$ cat config.mk
export PLATFORM = ihp-sg13g2
export DESIGN_NAME = banco_ctrl_flat
export DESIGN_NICKNAME = d
export VERILOG_FILES = /design/src/rtl/banco_ctrl_if.sv /design/src/rtl/banco_ctrl.sv /design/src/flat_wrapper.sv
export SDC_FILE = /design/constraint.sdc
export NUM_CORES = 1
export LEC_CHECK = 0
export BUFFER_PORTS_ARGS = -buffer_cell sg13g2_buf_2
export CAP_MARGIN = 20
export CORE_MARGIN = 18
export CORE_UTILIZATION = 47
export CTS_BUF_LIST = sg13g2_buf_8
export CTS_CLUSTER_DIAMETER = 100
export CTS_CLUSTER_SIZE = 8
export DETAILED_ROUTE_END_ITERATION = 10
export GPL_TIMING_DRIVEN = 0
export PLACE_DENSITY = 0.8
export SYNTH_ARGS = -nofsm -noshare
export SYNTH_HDL_FRONTEND = slang
export SYNTH_SLANG_ARGS = --single-unit
$ cat constraint.sdc
create_clock -name clk -period 0.95 [get_ports clk]
set_input_delay 0.1425 -clock clk [delete_from_list [all_inputs] [get_ports clk]]
set_output_delay 0.1425 -clock clk [all_outputs]
set_load 0.02 [all_outputs]
$ cat src/rtl/banco_ctrl_if.sv
// Requester, sweep-control and register-bank signals of banco_ctrl.
// The controller binds to the slave modport; requesters and the bank side use the master modport.
interface banco_ctrl_if #(
  parameter int BIT_ADDR = 2,
  parameter int BIT_DATO = 4
);
  logic                req_a;
  logic                we_a;
  logic [BIT_ADDR-1:0] addr_a;
  logic [BIT_DATO-1:0] dat_a;
  logic                gnt_a;
  logic [BIT_DATO-1:0] rdat_a;

  logic                req_b;
  logic                we_b;
  logic [BIT_ADDR-1:0] addr_b;
  logic [BIT_DATO-1:0] dat_b;
  logic                gnt_b;
  logic [BIT_DATO-1:0] rdat_b;

  logic                clr_start;
  logic                busy;

  logic                bank_we;
  logic [BIT_ADDR-1:0] bank_addrW;
  logic [BIT_DATO-1:0] bank_datW;
  logic [BIT_ADDR-1:0] bank_addrR;
  logic [BIT_DATO-1:0] bank_datR;

  modport master (
    output req_a, we_a, addr_a, dat_a, req_b, we_b, addr_b, dat_b, clr_start, bank_datR,
    input  gnt_a, rdat_a, gnt_b, rdat_b, busy, bank_we, bank_addrW, bank_datW, bank_addrR
  );

  modport slave (
    input  req_a, we_a, addr_a, dat_a, req_b, we_b, addr_b, dat_b, clr_start, bank_datR,
    output gnt_a, rdat_a, gnt_b, rdat_b, busy, bank_we, bank_addrW, bank_datW, bank_addrR
  );
endinterface

$ cat src/rtl/banco_ctrl.sv
// Round-robin access controller for a register bank with zero-fill sweep after reset or on command.
// Access latency: req sampled in IDLE -> SERVE -> one-cycle gnt in DONE; sweep takes 2**BIT_ADDR cycles.
module banco_ctrl #(
  parameter int BIT_ADDR = 2,
  parameter int BIT_DATO = 4
) (
  input logic        clk,
  input logic        rst,
  banco_ctrl_if.slave bus
);
  localparam int NREG = 2 ** BIT_ADDR;
  localparam logic [BIT_ADDR-1:0] LAST_ADDR = BIT_ADDR'(NREG - 1);

  typedef enum logic [1:0] {S_CLEAR, S_IDLE, S_SERVE, S_DONE} state_t;

  state_t              r_state, w_nxt;
  logic                r_live;
  logic [BIT_ADDR-1:0] r_clr_ptr, w_ptr_nxt;
  logic                r_last_b;
  logic                r_op_sel_b, r_op_we;
  logic                r_gnt_a, r_gnt_b;
  logic [BIT_DATO-1:0] r_rdat_a, r_rdat_b;
  logic                r_bank_we;
  logic [BIT_ADDR-1:0] r_bank_addrW, r_bank_addrR;
  logic [BIT_DATO-1:0] r_bank_datW;

  logic                w_sel_b, w_win_we;
  logic [BIT_ADDR-1:0] w_win_addr;
  logic [BIT_DATO-1:0] w_win_dat;

  // B wins when alone, or on a tie when A was the last one served.
  always_comb begin
    w_sel_b    = bus.req_b & (~bus.req_a | ~r_last_b);
    w_win_we   = w_sel_b ? bus.we_b   : bus.we_a;
    w_win_addr = w_sel_b ? bus.addr_b : bus.addr_a;
    w_win_dat  = w_sel_b ? bus.dat_b  : bus.dat_a;
  end

  always_comb begin
    w_nxt     = r_state;
    w_ptr_nxt = r_clr_ptr;
    case (r_state)
      S_CLEAR: begin
        // r_live holds the sweep off for the reset cycle itself.
        if (r_live) begin
          w_ptr_nxt = r_clr_ptr + BIT_ADDR'(1);
          if (r_clr_ptr == LAST_ADDR) w_nxt = S_IDLE;
        end
      end
      S_IDLE: begin
        if (bus.clr_start)              w_nxt = S_CLEAR;
        else if (bus.req_a | bus.req_b) w_nxt = S_SERVE;
      end
      S_SERVE: w_nxt = S_DONE;
      S_DONE:  w_nxt = S_IDLE;
      default: w_nxt = S_IDLE;
    endcase
  end

  always_ff @(posedge clk or negedge rst) begin
    if (!rst) begin
      r_state      <= S_CLEAR;
      r_live       <= 1'b0;
      r_clr_ptr    <= '0;
      r_last_b     <= 1'b1;
      r_op_sel_b   <= 1'b0;
      r_op_we      <= 1'b0;
      r_gnt_a      <= 1'b0;
      r_gnt_b      <= 1'b0;
      r_rdat_a     <= '0;
      r_rdat_b     <= '0;
      r_bank_we    <= 1'b0;
      r_bank_addrW <= '0;
      r_bank_datW  <= '0;
      r_bank_addrR <= '0;
    end else begin
      r_state   <= w_nxt;
      r_live    <= 1'b1;
      r_clr_ptr <= w_ptr_nxt;
      r_gnt_a   <= (r_state == S_SERVE) && !r_op_sel_b;
      r_gnt_b   <= (r_state == S_SERVE) &&  r_op_sel_b;
      if (r_state == S_SERVE && !r_op_we) begin
        if (r_op_sel_b) r_rdat_b <= bus.bank_datR;
        else            r_rdat_a <= bus.bank_datR;
      end
      // Bank port registers are loaded one edge ahead of the cycle that uses them.
      r_bank_we <= 1'b0;
      if (w_nxt == S_CLEAR) begin
        r_bank_we    <= 1'b1;
        r_bank_addrW <= w_ptr_nxt;
        r_bank_datW  <= '0;
      end else if (w_nxt == S_SERVE) begin
        r_op_sel_b   <= w_sel_b;
        r_op_we      <= w_win_we;
        r_last_b     <= w_sel_b;
        r_bank_addrR <= w_win_addr;
        if (w_win_we) begin
          r_bank_we    <= 1'b1;
          r_bank_addrW <= w_win_addr;
          r_bank_datW  <= w_win_dat;
        end
      end
    end
  end

  assign bus.busy       = (r_state == S_CLEAR);
  assign bus.gnt_a      = r_gnt_a;
  assign bus.gnt_b      = r_gnt_b;
  assign bus.rdat_a     = r_rdat_a;
  assign bus.rdat_b     = r_rdat_b;
  assign bus.bank_we    = r_bank_we;
  assign bus.bank_addrW = r_bank_addrW;
  assign bus.bank_datW  = r_bank_datW;
  assign bus.bank_addrR = r_bank_addrR;
endmodule
$ cat src/flat_wrapper.sv
// flat-port wrapper written by rule: the top's interface ports become plain ports
module banco_ctrl_flat 
#(
  parameter int BIT_ADDR = 2,
  parameter int BIT_DATO = 4
)
  (clk, rst, bus_req_a, bus_we_a, bus_addr_a, bus_dat_a, bus_req_b, bus_we_b, bus_addr_b, bus_dat_b, bus_clr_start, bus_bank_datR, bus_gnt_a, bus_rdat_a, bus_gnt_b, bus_rdat_b, bus_busy, bus_bank_we, bus_bank_addrW, bus_bank_datW, bus_bank_addrR);
  banco_ctrl_if #(.BIT_ADDR(BIT_ADDR), .BIT_DATO(BIT_DATO)) bus_i ();
  input logic clk;
  input logic rst;
  input wire logic [$bits(bus_i.req_a)-1:0] bus_req_a;
  input wire logic [$bits(bus_i.we_a)-1:0] bus_we_a;
  input wire logic [$bits(bus_i.addr_a)-1:0] bus_addr_a;
  input wire logic [$bits(bus_i.dat_a)-1:0] bus_dat_a;
  input wire logic [$bits(bus_i.req_b)-1:0] bus_req_b;
  input wire logic [$bits(bus_i.we_b)-1:0] bus_we_b;
  input wire logic [$bits(bus_i.addr_b)-1:0] bus_addr_b;
  input wire logic [$bits(bus_i.dat_b)-1:0] bus_dat_b;
  input wire logic [$bits(bus_i.clr_start)-1:0] bus_clr_start;
  input wire logic [$bits(bus_i.bank_datR)-1:0] bus_bank_datR;
  output wire logic [$bits(bus_i.gnt_a)-1:0] bus_gnt_a;
  output wire logic [$bits(bus_i.rdat_a)-1:0] bus_rdat_a;
  output wire logic [$bits(bus_i.gnt_b)-1:0] bus_gnt_b;
  output wire logic [$bits(bus_i.rdat_b)-1:0] bus_rdat_b;
  output wire logic [$bits(bus_i.busy)-1:0] bus_busy;
  output wire logic [$bits(bus_i.bank_we)-1:0] bus_bank_we;
  output wire logic [$bits(bus_i.bank_addrW)-1:0] bus_bank_addrW;
  output wire logic [$bits(bus_i.bank_datW)-1:0] bus_bank_datW;
  output wire logic [$bits(bus_i.bank_addrR)-1:0] bus_bank_addrR;
  assign bus_i.req_a = bus_req_a;
  assign bus_i.we_a = bus_we_a;
  assign bus_i.addr_a = bus_addr_a;
  assign bus_i.dat_a = bus_dat_a;
  assign bus_i.req_b = bus_req_b;
  assign bus_i.we_b = bus_we_b;
  assign bus_i.addr_b = bus_addr_b;
  assign bus_i.dat_b = bus_dat_b;
  assign bus_i.clr_start = bus_clr_start;
  assign bus_i.bank_datR = bus_bank_datR;
  assign bus_gnt_a = bus_i.gnt_a;
  assign bus_rdat_a = bus_i.rdat_a;
  assign bus_gnt_b = bus_i.gnt_b;
  assign bus_rdat_b = bus_i.rdat_b;
  assign bus_busy = bus_i.busy;
  assign bus_bank_we = bus_i.bank_we;
  assign bus_bank_addrW = bus_i.bank_addrW;
  assign bus_bank_datW = bus_i.bank_datW;
  assign bus_bank_addrR = bus_i.bank_addrR;
  banco_ctrl #(.BIT_ADDR(BIT_ADDR), .BIT_DATO(BIT_DATO)) u_core (.clk(clk), .rst(rst), .bus(bus_i));
endmodule
# Word level (Yosys, flattened, before mapping)
# Cells that the tools add are included.
# totals
input_bits	23
word_cells	59
regBits	27
# classes
n_bitwise	7
add_sub_neg	1
eq_ne	5
n_mux	19
n_reduce_logical	13
# ops
op	count
2-to-1 mux 2 bit	10
2-to-1 mux 4 bit	4
== test 2 bit, second input constant	4
one-hot mux 2 bit (4 select lines)	1
AND reduction 2 bit	4
zero test 2 bit	2
2-to-1 mux 1 bit	4
NOT 1 bit	4
nonzero test 2 bit	2
logical AND 1 bit	3
adder 2 x 1 -> 2 bit, second input constant	1
== test 2 x 1 -> 1 bit, second input constant	1
zero test 1 bit	2
bitwise OR 1 bit	2
bitwise AND 1 bit	1

# Depth between registers and ports, before layout
# Gate-level depths: netlist of the first run.
# depth
ltp_word	7
depth_mapped	6
mapped_depth_nobuf	5

# Worst setup path after synthesis of the first run
# No wires, ideal clock.
# synth_path
kind	reg2reg
startpoint	register u_core.r_last_b
endpoint	register u_core.r_bank_addrW[0] (netlist: u_core.bus.bank_addrW[0])
path_slack_ns	-0.084
arrival_ns	0.912
period_less_slack_ns	1.034
stages_incl_launch_ff	6
path_buffers	1
setup_ns	0.122
cell_sequence	dfrbpq_1 -> o21ai_1 -> buf_4 -> mux2_2 -> a21oi_2 -> mux2_1
# synth_via
elab_chain_len	7
elab_cells_between_ends	10
classes_between	5 x mux; 3 x bitwise; 2 x reduce/logical
# synth_rtl
element	line	source
start, declared	banco_ctrl.sv:19	logic r_last_b;
start signal, assigned	banco_ctrl.sv:95	r_last_b <= w_sel_b;
NOT 1 bit *	banco_ctrl.sv:33	w_sel_b = bus.req_b & (~bus.req_a | ~r_last_b);
bitwise OR 1 bit *	banco_ctrl.sv:33	
bitwise AND 1 bit *	banco_ctrl.sv:33	
2-to-1 mux 2 bit	banco_ctrl.sv:35	w_win_addr = w_sel_b ? bus.addr_b : bus.addr_a;
2-to-1 mux 2 bit	banco_ctrl.sv:97	if (w_win_we) begin
2-to-1 mux 2 bit	banco_ctrl.sv:92	end else if (w_nxt == S_SERVE) begin
2-to-1 mux 2 bit	banco_ctrl.sv:88	if (w_nxt == S_CLEAR) begin
end signal, assigned	banco_ctrl.sv:90	r_bank_addrW <= w_ptr_nxt;
end signal, assigned	banco_ctrl.sv:99	r_bank_addrW <= w_win_addr;
end, declared	banco_ctrl.sv:24	logic [BIT_ADDR-1:0] r_bank_addrW, r_bank_addrR;
# Every way passes the cells marked *; elsewhere a longest branch is shown, timed or not. The select of a mux whose other input is x is not followed.
# A chain may end at the register's enable or synchronous reset.

# Final worst setup path of the first run
# layout_path
startpoint	register u_core.r_last_b
endpoint	register u_core.r_bank_datW[2] (netlist: u_core.bus.bank_datW[2])
# layout_via
elab_chain_len	7
elab_cells_between_ends	10
classes_between	5 x mux; 3 x bitwise; 2 x reduce/logical
# layout_rtl
element	line	source
NOT 1 bit *	banco_ctrl.sv:33	
bitwise OR 1 bit *	banco_ctrl.sv:33	
bitwise AND 1 bit *	banco_ctrl.sv:33	
2-to-1 mux 4 bit	banco_ctrl.sv:36	w_win_dat = w_sel_b ? bus.dat_b : bus.dat_a;
2-to-1 mux 4 bit	banco_ctrl.sv:97	
2-to-1 mux 4 bit	banco_ctrl.sv:92	
2-to-1 mux 4 bit	banco_ctrl.sv:88	
end signal, assigned	banco_ctrl.sv:100	r_bank_datW <= w_win_dat;
end, declared	banco_ctrl.sv:25	logic [BIT_DATO-1:0] r_bank_datW;
# Marked as above.

==> flow_metrics.env, run 1 <==
export IMPL_outcome="finished with violations"
export IMPL_violations="setup timing"
export IMPL_fmax_mhz=941
export IMPL_ys_seq_elements=27
export IMPL_ant_nets=0
export IMPL_port_buffers=42
export IMPL_critPathMaxStageDelay_ns=0.18
export IMPL_crit_family="multiplexers"
export IMPL_wl_um=3880
export IMPL_syn_avg_cell_area_um2=24.1
export IMPL_seqPwrFrac_pct=53.2
export IMPL_drt_metal2_wl_um=2110
export IMPL_ys_top_cells_by_count="dfrbpq_1 (27), mux2_1 (19), mux2_2 (8)"
export IMPL_ys_seq_area_share_pct=61.0
export IMPL_drtIter0Drc=43
export IMPL_yosys_area_top_type="dfrbpq_1"
export IMPL_p_switching_mw=1.09
export IMPL_metal3_length_um=1760
export IMPL_cts_clk_slew_worst_paths_ns=0.03
export IMPL_drc=0
export IMPL_p_comb_share_pct=32.5
export IMPL_core_area_um2=4350
export IMPL_ys_top_cells_by_area="dfrbpq_1 (61%), mux2_1 (16%), mux2_2 (7.4%), nor2_1 (2.0%), and2_1 (1.7%)"
export IMPL_antennaDiodeCount=0
export IMPL_metal4WireLength_um=4
export IMPL_skew_ns=0.00318
export IMPL_drv_fanout=0
export IMPL_arrival_ns=1.09
export IMPL_avgRoutedWirePerCell_um=24.9
export IMPL_layout_setup_ws_ns=-0.113
export IMPL_slew_headroom_pct=90.7
export IMPL_die_x_um=104
export IMPL_synth_warnings=1
export IMPL_drive_above_1_share_pct=46.2
export IMPL_period_share_pct=112
export IMPL_cts_tree="done"
export IMPL_die_h_um=104
export IMPL_hold_violations=0
export IMPL_grt_pass1_wl_um=6180
export IMPL_hpwl_um=3090
export IMPL_cp_start_kind="flip-flop"
export IMPL_taps=0
export IMPL_power_share_switching_pct=24.0
export IMPL_synth_nets=113
export IMPL_total_power_mw=4.53
export IMPL_synthToLayoutAreaGrowth_pct=33.7
export IMPL_drv_cap=0
export IMPL_htreeDepth=2
export IMPL_cp_required_ns=0.98
export IMPL_finalCriticalPeriod_ns=1.06
export IMPL_crit_fanout=7
export IMPL_first_global_vias=935
export IMPL_dr_pass1_iters=4
export IMPL_grt_max_degree=9
export IMPL_p_int_mw=3.44
export IMPL_crit_slowest_cell="dfrbpq_1"
export IMPL_place_area_um2=2580
export IMPL_worstMarginPinSlew_ns=0.233
export IMPL_fin_area_um2=2900
export IMPL_setup_viol=8
export IMPL_antenna_found_initial=0
export IMPL_p_leak_nw=117
export IMPL_whs_ns=0.203
export IMPL_vias_per_cell=5.26
export IMPL_cp_cell_sequence="o21ai_1, buf_4, mux2_2, a21oi_2, buf_8, mux2_1"
export IMPL_finalMaxSlewViolations=0
export IMPL_fin_util_pct=66.7
export IMPL_numCtsBuffers=5
export IMPL_grt_overflow=0
export IMPL_synth_area_um2=2170
export IMPL_finalWeightedCongestion=0.497
export IMPL_clock_latency_ns=0.14
export IMPL_syn_inst=90
export IMPL_grt_usage_pct=5.32
export IMPL_rsz0062_at_grt="true"
export IMPL_num_rows=17
export IMPL_hold_path_class="in -> reg"
export IMPL_initial_core_util_pct=49.9
export IMPL_dr_total_vias=820
export IMPL_synth_most_common_cell="dfrbpq_1"
export IMPL_netlist_area_leader_share_pct=61.0
export IMPL_nets=180
export IMPL_synth_flop_cell="dfrbpq_1"
export IMPL_root_buffer="buf_8"
export IMPL_path_class="reg -> reg"
export IMPL_path_buf_inv=2
export IMPL_power_density_nw_per_um2=1560
export IMPL_cts_sinks=27
export IMPL_die_area_um2=10800
export IMPL_cp_end_kind="flip-flop"
export IMPL_io_pin_count=43
export IMPL_clkPwrFrac_pct=14.3
export IMPL_cts_path_max_buffers=2
export IMPL_synth_cell_type_count=23
export IMPL_peakVddDrop_uv=6620
cells in the final DEF, fill, tap and decap left out, types with 2 or more instances in the layout:
| master | synthesis | routed |
|---|---|---|
| inv_2 | 2 | 2 |
| nor2_1 | 6 | 6 |
| buf_1 | 1 | 13 |
| mux2_1 | 19 | 19 |
| buf_8 | 0 | 9 |
| buf_2 | 0 | 44 |
| xnor2_1 | 2 | 2 |
| nor3_1 | 4 | 2 |
| nor3_2 | 0 | 2 |
| dfrbpq_1 | 27 | 26 |
| inv_1 | 3 | 3 |
| mux2_2 | 8 | 8 |
| and2_1 | 4 | 4 |
cell families after synthesis:
family	Yosys count	synth area share, %
XOR/XNOR	2	1.34
multiplexers	27	23.3
other	1	0.335
buffers and inverters	7	2.43
flip-flops	27	61.0
AO/OA/AOI/OAI	4	2.09
AND/OR/NAND/NOR	22	9.54
per-stage QoR:
step	worst slack, ns	setup TNS, ns	instances
2_1_floorplan	-0.0762	-0.457	90
3_3_place_gp	-0.233	-2.62	132
3_5_place_dp	-0.270	-4.00	136
4_1_cts	-0.0994	-0.626	149
5_1_grt	-0.144	-1.06	156
6_report	-0.113	-0.800	156
routing by layer:
layer   vias up  share of wire (%)  track usage [%]
Metal1      464                  -                -
Metal2      354                 54             13.5
Metal3        2                 45             8.45
Metal4        0               0.10                0
Metal5        -                  0                0
what timing repair did:
| action | in CTS | in global routing |
|---|---|---|
| cloned | 0 | 0 |
| hold buffers | 0 | 0 |
| resized for setup | 2 | 5 |
| setup buffers | 8 | 7 |
| pin swaps | 2 | 1 |
| endpoints found under the setup margin | 18 | 25 |
| hold endpoints to repair | 0 | 0 |
registers in the layout, summed over array words and instances, names as in the netlist:
name and cells:
u_core.bus.bank_datW 4, u_core.bus.rdat_a 4, u_core.bus.rdat_b 4, u_core.bus.bank_addrR 2
u_core.bus.bank_addrW 2, u_core.r_clr_ptr 2, u_core.r_state 2, u_core.bus.bank_we 1
u_core.bus.gnt_a 1, u_core.bus.gnt_b 1, u_core.r_last_b 1, u_core.r_live 1
u_core.r_op_sel_b 1, u_core.r_op_we 1
layout make-up:
cell class | count | area [um2]
clock buffer | 5 | 118
clock inverter | 1 | 5.44
tie | 1 | 7.26
multi-input combinational | 55 | 806
inverter | 5 | 36.3
buffer | 1 | 14.5
sequential | 27 | 1320
timing repair buffer | 61 | 588
fill | 191 | 1450
worst register-to-register path, stage by stage (launching register included):
cell      delay (ns)
dfrbpq_1        0.18
o21ai_1         0.12
buf_4           0.13
mux2_2          0.18
a21oi_2         0.08
buf_8           0.10
mux2_1          0.15
path summary, 6_finish.rpt:
kind | depth (start not counted) | slack [ns] | end | startpoint
min in group asynchronous | 2 | 0.34 | u_core.r_clr_ptr[0]$_DFF_PN0_ | rst
setup reg to reg | 6 | -0.11 | u_core.bus.bank_datW[2]$_DFFE_PN0P_ | u_core.r_last_b$_DFFE_PN1P_
max in group asynchronous | 4 | 0.14 | u_core.bus.bank_we$_DFF_PN0_ | rst
hold / removal | 2 | 0.20 | u_core.bus.rdat_a[0]$_DFFE_PN0P_ | bus_bank_datR[0]
hold reg to reg | 1 | 0.31 | u_core.bus.gnt_a$_DFF_PN0_ | u_core.r_op_sel_b$_DFFE_PN0P_
setup / recovery | 6 | -0.11 | u_core.bus.bank_datW[2]$_DFFE_PN0P_ | u_core.r_last_b$_DFFE_PN1P_
power groups by stage:
stage	registers, mW	logic, mW	clock network [mW]
2_1_floorplan	2.58	0.694	0
3_3_place_gp	2.40	1.30	0
3_5_place_dp	2.42	1.32	0
4_1_cts	2.41	1.44	0.660
5_1_grt	2.44	1.60	0.700
6_report	2.41	1.47	0.649
No activity file was read; power rests on OpenSTA's default activity.
==> run 2, diff against run 1 <==
Settings changed: BUFFER_PORTS_ARGS -buffer_cell sg13g2_buf_2 to unset, CORE_MARGIN 18 to unset, CORE_UTILIZATION 47 to 55, DONT_BUFFER_PORTS set to 1, PLACE_DENSITY 0.8 to 0.78.
==> flow_metrics.env, run 2 (same netlist as run 1, synthesis figures left out) <==
export IMPL_root_buffer="buf_8"
export IMPL_port_buffers=0
export IMPL_grt_pass1_wl_um=4970
export IMPL_drv_fanout=0
export IMPL_period_share_pct=108
export IMPL_multi_input_area_um2=807
export IMPL_first_global_vias=700
export IMPL_antennaDiodeCount=0
export IMPL_crit_fanout=7
export IMPL_initial_core_util_pct=57.5
export IMPL_final_common_cell="dfrbpq_1"
export IMPL_dr_total_vias=640
export IMPL_nets=129
export IMPL_die_x_um=97.8
export IMPL_final_cells=105
export IMPL_arrival_ns=1.05
export IMPL_cts_path_max_buffers=2
export IMPL_violations="setup timing"
export IMPL_grt_overflow=0
export IMPL_cts_clk_slew_worst_paths_ns=0.03
export IMPL_slew_headroom_pct=92.9
export IMPL_fin_area_um2=2450
export IMPL_drc=0
export IMPL_drtIter0Drc=28
export IMPL_fin_setup_tns_ns=-0.427
export IMPL_antenna_found_initial=0
export IMPL_setup_viol=6
export IMPL_cp_start_kind="flip-flop"
export IMPL_finalMaxSlewViolations=0
export IMPL_worstMarginPinSlew_ns=0.178
export IMPL_mostFrequentLayoutCells="dfrbpq_1 (26), mux2_1 (19), buf_8 (9)"
export IMPL_hpwl_um=2610
export IMPL_skew_ns=0.00278
export IMPL_finalWeightedCongestion=0.498
export IMPL_finalCriticalPeriod_ns=1.02
export IMPL_cp_end_kind="flip-flop"
export IMPL_cts_tree="done"
export IMPL_hold_path_class="in -> async"
export IMPL_dr_pass1_iters=3
export IMPL_core_area_um2=3770
export IMPL_drive_above_1_share_pct=27.6
export IMPL_wl_um=3330
export IMPL_place_area_um2=2170
export IMPL_die_h_um=97.8
export IMPL_cts_sinks=27
export IMPL_clock_latency_ns=0.14
export IMPL_io_pin_count=43
export IMPL_peakVddDrop_uv=17200
export IMPL_num_rows=16
export IMPL_cts_hold_buf=0
export IMPL_grt_usage_pct=5.14
export IMPL_whs_ns=0.0961
export IMPL_die_area_um2=9560
export IMPL_htreeDepth=2
export IMPL_drv_cap=0
export IMPL_ant_nets=0
export IMPL_worstRegToRegCells=6
export IMPL_layout_setup_ws_ns=-0.0750
export IMPL_regArea_um2=1320
export IMPL_p_leak_nw=103
export IMPL_power_density_nw_per_um2=1720
export IMPL_grt_max_degree=28
export IMPL_path_class="reg -> reg"
export IMPL_synthToLayoutAreaGrowth_pct=13.1
export IMPL_outcome="finished with violations"
export IMPL_placed_cells=90
export IMPL_fin_util_pct=65.0
export IMPL_fmax_mhz=976
export IMPL_fill_cells=165
export IMPL_post_place_ws_ns=-0.186
export IMPL_total_power_mw=4.22
export IMPL_taps=0
export IMPL_numCtsBuffers=5
export IMPL_vias_per_cell=6.10
export IMPL_hold_violations=0
export IMPL_cp_required_ns=0.97
export IMPL_rsz0062_at_grt="true"
export IMPL_avgRoutedWirePerCell_um=31.7
run 2: worst max-delay path, cell delays in order, from the launching register on:
cell      delay [ns]
dfrbpq_1        0.18
o21ai_1         0.09
buf_4           0.12
mux2_2          0.19
a21oi_2         0.08
buf_8           0.10
mux2_1          0.15
run 2: repair_timing:
action,in CTS,in global routing
setup buffers,8,2
cloned,0,0
setup endpoints to repair,19,15
pin swaps,2,1
resized for setup,3,2
run 2: report_power, final:
part           switching [mW]  internal [mW]
Combinational           0.325          0.604
Sequential              0.417           2.23
Clock                   0.248          0.391
run 2: path summary, 6_finish.rpt:
kind | from | to | slack (ns)
max reg2reg | u_core.r_last_b$_DFFE_PN1P_ | u_core.bus.bank_addrW[1]$_DFFE_PN0P_ | -0.07
max | u_core.r_last_b$_DFFE_PN1P_ | u_core.bus.bank_addrW[1]$_DFFE_PN0P_ | -0.07
max in group asynchronous | rst | u_core.bus.rdat_b[0]$_DFFE_PN0P_ | 0.83
min reg2reg | u_core.r_op_sel_b$_DFFE_PN0P_ | u_core.bus.gnt_a$_DFF_PN0_ | 0.30
min | rst | u_core.bus.bank_addrR[0]$_DFFE_PN0P_ | 0.1
min in group clk | bus_bank_datR[2] | u_core.bus.rdat_a[2]$_DFFE_PN0P_ | 0.13
run 2: area by class of cell:
cell class                      count  area share (%)
Buffer                              1           0.592
Clock buffer                        5            4.81
Clock inverter                      1           0.222
Inverter                            5            1.41
Multi-Input combinational cell     55            32.9
Sequential cell                    27            54.0
Tie cell                            1           0.296
Timing Repair Buffer               10            5.77
run 2: metal layers:
| layer | vias to the layer above | GRT usage (%) | wire length, um |
|---|---|---|---|
| Metal1 | 364 | - | - |
| Metal3 | 4 | 8.24 | 1480 |
| Metal2 | 272 | 12.9 | 1830 |
| Metal4 | 0 | 0 | 18 |
| Metal5 | - | 0 | 0 |
==> run 3, diff against run 2 <==
Settings changed: CAP_MARGIN 20 to 30, PLACE_DENSITY 0.78 to 0.75.
Clock period 0.95 ns to 1.3 ns, I/O delays scaled along.
==> flow_metrics.env, run 3 (same netlist as run 1, synthesis figures left out) <==
export IMPL_outcome="complete, no violations"
export IMPL_cts_path_max_buffers=2
export IMPL_die_h_um=97.8
export IMPL_rsz0062_at_grt="false"
export IMPL_drc=0
export IMPL_io_pin_count=43
export IMPL_crit_fanout=8
export IMPL_grt_busiest_layer="Metal2"
export IMPL_p_leak_nw=108
export IMPL_peakVddDrop_uv=6500
export IMPL_grt_max_degree=28
export IMPL_dr_total_vias=618
export IMPL_port_buffers=0
export IMPL_root_buffer="buf_8"
export IMPL_critPathMaxStageDelay_ns=0.20
export IMPL_path_class="reg -> reg"
export IMPL_initial_core_util_pct=57.5
export IMPL_p_int_mw=2.27
export IMPL_period_share_pct=86.7
export IMPL_finalWeightedCongestion=0.460
export IMPL_core_area_um2=3770
export IMPL_cts_tree="done"
export IMPL_cp_end_kind="flip-flop"
export IMPL_slew_headroom_pct=85.4
export IMPL_p_switching_mw=0.689
export IMPL_dr_pass1_iters=4
export IMPL_path_buf_inv=1
export IMPL_antennaDiodeCount=0
export IMPL_cts_sinks=27
export IMPL_final_cells=96
export IMPL_post_place_ws_ns=0.116
export IMPL_wl_um=3240
export IMPL_avgRoutedWirePerCell_um=33.8
export IMPL_drive_above_1_share_pct=18.8
export IMPL_cp_required_ns=1.32
export IMPL_antenna_found_initial=0
export IMPL_post_cts_resized=0
export IMPL_skew_ns=0.00208
export IMPL_grt_overflow=0
export IMPL_drv_cap=0
export IMPL_ant_nets=0
export IMPL_crit_slowest_cell="mux2_2"
export IMPL_htreeDepth=2
export IMPL_power_share_switching_pct=23.3
export IMPL_metal3_usage_pct=7.03
export IMPL_grt_usage_pct=5.06
export IMPL_mostFrequentLayoutCells="dfrbpq_1 (27), mux2_1 (19), mux2_2 (8)"
export IMPL_cts_clk_slew_worst_paths_ns=0.03
export IMPL_vias_per_cell=6.44
export IMPL_num_rows=16
export IMPL_grt_pass1_wl_um=4770
export IMPL_synthToLayoutAreaGrowth_pct=5.69
export IMPL_p_comb_share_pct=19.0
export IMPL_arrival_ns=1.15
export IMPL_cts_setup_buffers=0
export IMPL_first_global_vias=650
export IMPL_clkPwrFrac_pct=15.8
export IMPL_worstMarginPinSlew_ns=0.367
export IMPL_hpwl_um=2560
export IMPL_finalMaxSlewViolations=0
export IMPL_total_power_mw=2.96
export IMPL_fin_setup_tns_ns=0
export IMPL_grt_metal4_usage_pct=0
export IMPL_grtUsagemetal2_pct=14.1
export IMPL_die_area_um2=9560
export IMPL_cts_hold_buf=0
export IMPL_cp_cell_sequence="o21ai_1, buf_4, mux2_2, a21oi_2, mux2_1"
export IMPL_fmax_mhz=888
export IMPL_drv_fanout=0
export IMPL_drtIter0Drc=15
export IMPL_final_common_cell="dfrbpq_1"
export IMPL_layout_setup_ws_ns=0.173
export IMPL_numCtsBuffers=5
export IMPL_hold_path_class="in -> async"
export IMPL_clock_latency_ns=0.14
export IMPL_taps=0
export IMPL_die_x_um=97.8
export IMPL_placed_cells=90
export IMPL_hold_violations=0
export IMPL_nets=120
export IMPL_cp_start_kind="flip-flop"
export IMPL_seqPwrFrac_pct=65.1
export IMPL_setup_viol=0
export IMPL_finalCriticalPeriod_ns=1.13
export IMPL_power_density_nw_per_um2=1290
export IMPL_crit_family="multiplexers"
==> run 3: changes by cell type in the layout (fill, tap and decap cells not counted) <==
cell / change
buf_8: -4
buf_1: -3
buf_2: -2
nor3_1: +2
nor3_2: -2
dfrbpq_1: +1
dfrbpq_2: -1
inv_2: +1
inv_4: -1
nand2_1: +1
nand2_2: -1
nor2_1: +1
nor2_2: -1
==> run 3: worst reg2reg max path, stage by stage, from the launching register on <==
cell and delay (ns):
dfrbpq_1 0.18, o21ai_1 0.10, buf_4 0.15, mux2_2 0.20, a21oi_2 0.18, mux2_1 0.20
==> run 3: metrics by stage <==
step	util (%)	hold WS [ns]	area, um2
2_1_floorplan	-	0.258	2170
3_3_place_gp	57.5	0.272	2170
3_5_place_dp	57.5	0.278	2170
4_1_cts	60.7	0.152	2290
5_1_grt	60.7	0.143	2290
6_report	60.7	0.150	2290
==> run 3: path summary, 6_finish.rpt <==
path                                                    start                             endpoint  slack, ns  depth (start not counted)
max in group asynchronous                                 rst     u_core.bus.rdat_b[3]$_DFFE_PN0P_       1.12                          0
worst max register to register    u_core.r_last_b$_DFFE_PN1P_  u_core.bus.bank_datW[0]$_DFFE_PN0P_       0.17                          5
worst max-delay path              u_core.r_last_b$_DFFE_PN1P_  u_core.bus.bank_datW[0]$_DFFE_PN0P_       0.17                          5
worst min register to register  u_core.r_op_sel_b$_DFFE_PN0P_           u_core.bus.gnt_a$_DFF_PN0_       0.29                          1
worst min-delay path                                      rst        u_core.r_clr_ptr[0]$_DFF_PN0_       0.15                          0
min in group clk                             bus_bank_datR[1]     u_core.bus.rdat_a[1]$_DFFE_PN0P_       0.18                          1
==> run 3: layer usage <==
| layer | routed length [um] | up-vias | part of all wire, % |
|---|---|---|---|
| Metal3 | 1280 | 10 | 40 |
| Metal2 | 1870 | 260 | 58 |
| Metal5 | 0 | - | 0 |
| Metal4 | 86 | 0 | 2.7 |
| Metal1 | - | 348 | - |
==> run 3: power by group through the flow <==
stage	logic (mW)	clock network, mW	registers, mW
detailed placement	0.573	0	1.95
CTS	0.576	0.483	1.94
global route	0.631	0.513	1.97
finish	0.564	0.469	1.93
floorplan	0.507	0	1.88
global placement	0.562	0	1.95
==> run 3: layout make-up <==
cell class / count / area [um2]
Inverter: 5 / 30.8
Clock inverter: 1 / 5.44
Multi-Input combinational cell: 55 / 786
Buffer: 2 / 21.8
Fill cell: 187 / 1480
Clock buffer: 5 / 118
Sequential cell: 27 / 1320
Tie cell: 1 / 7.26
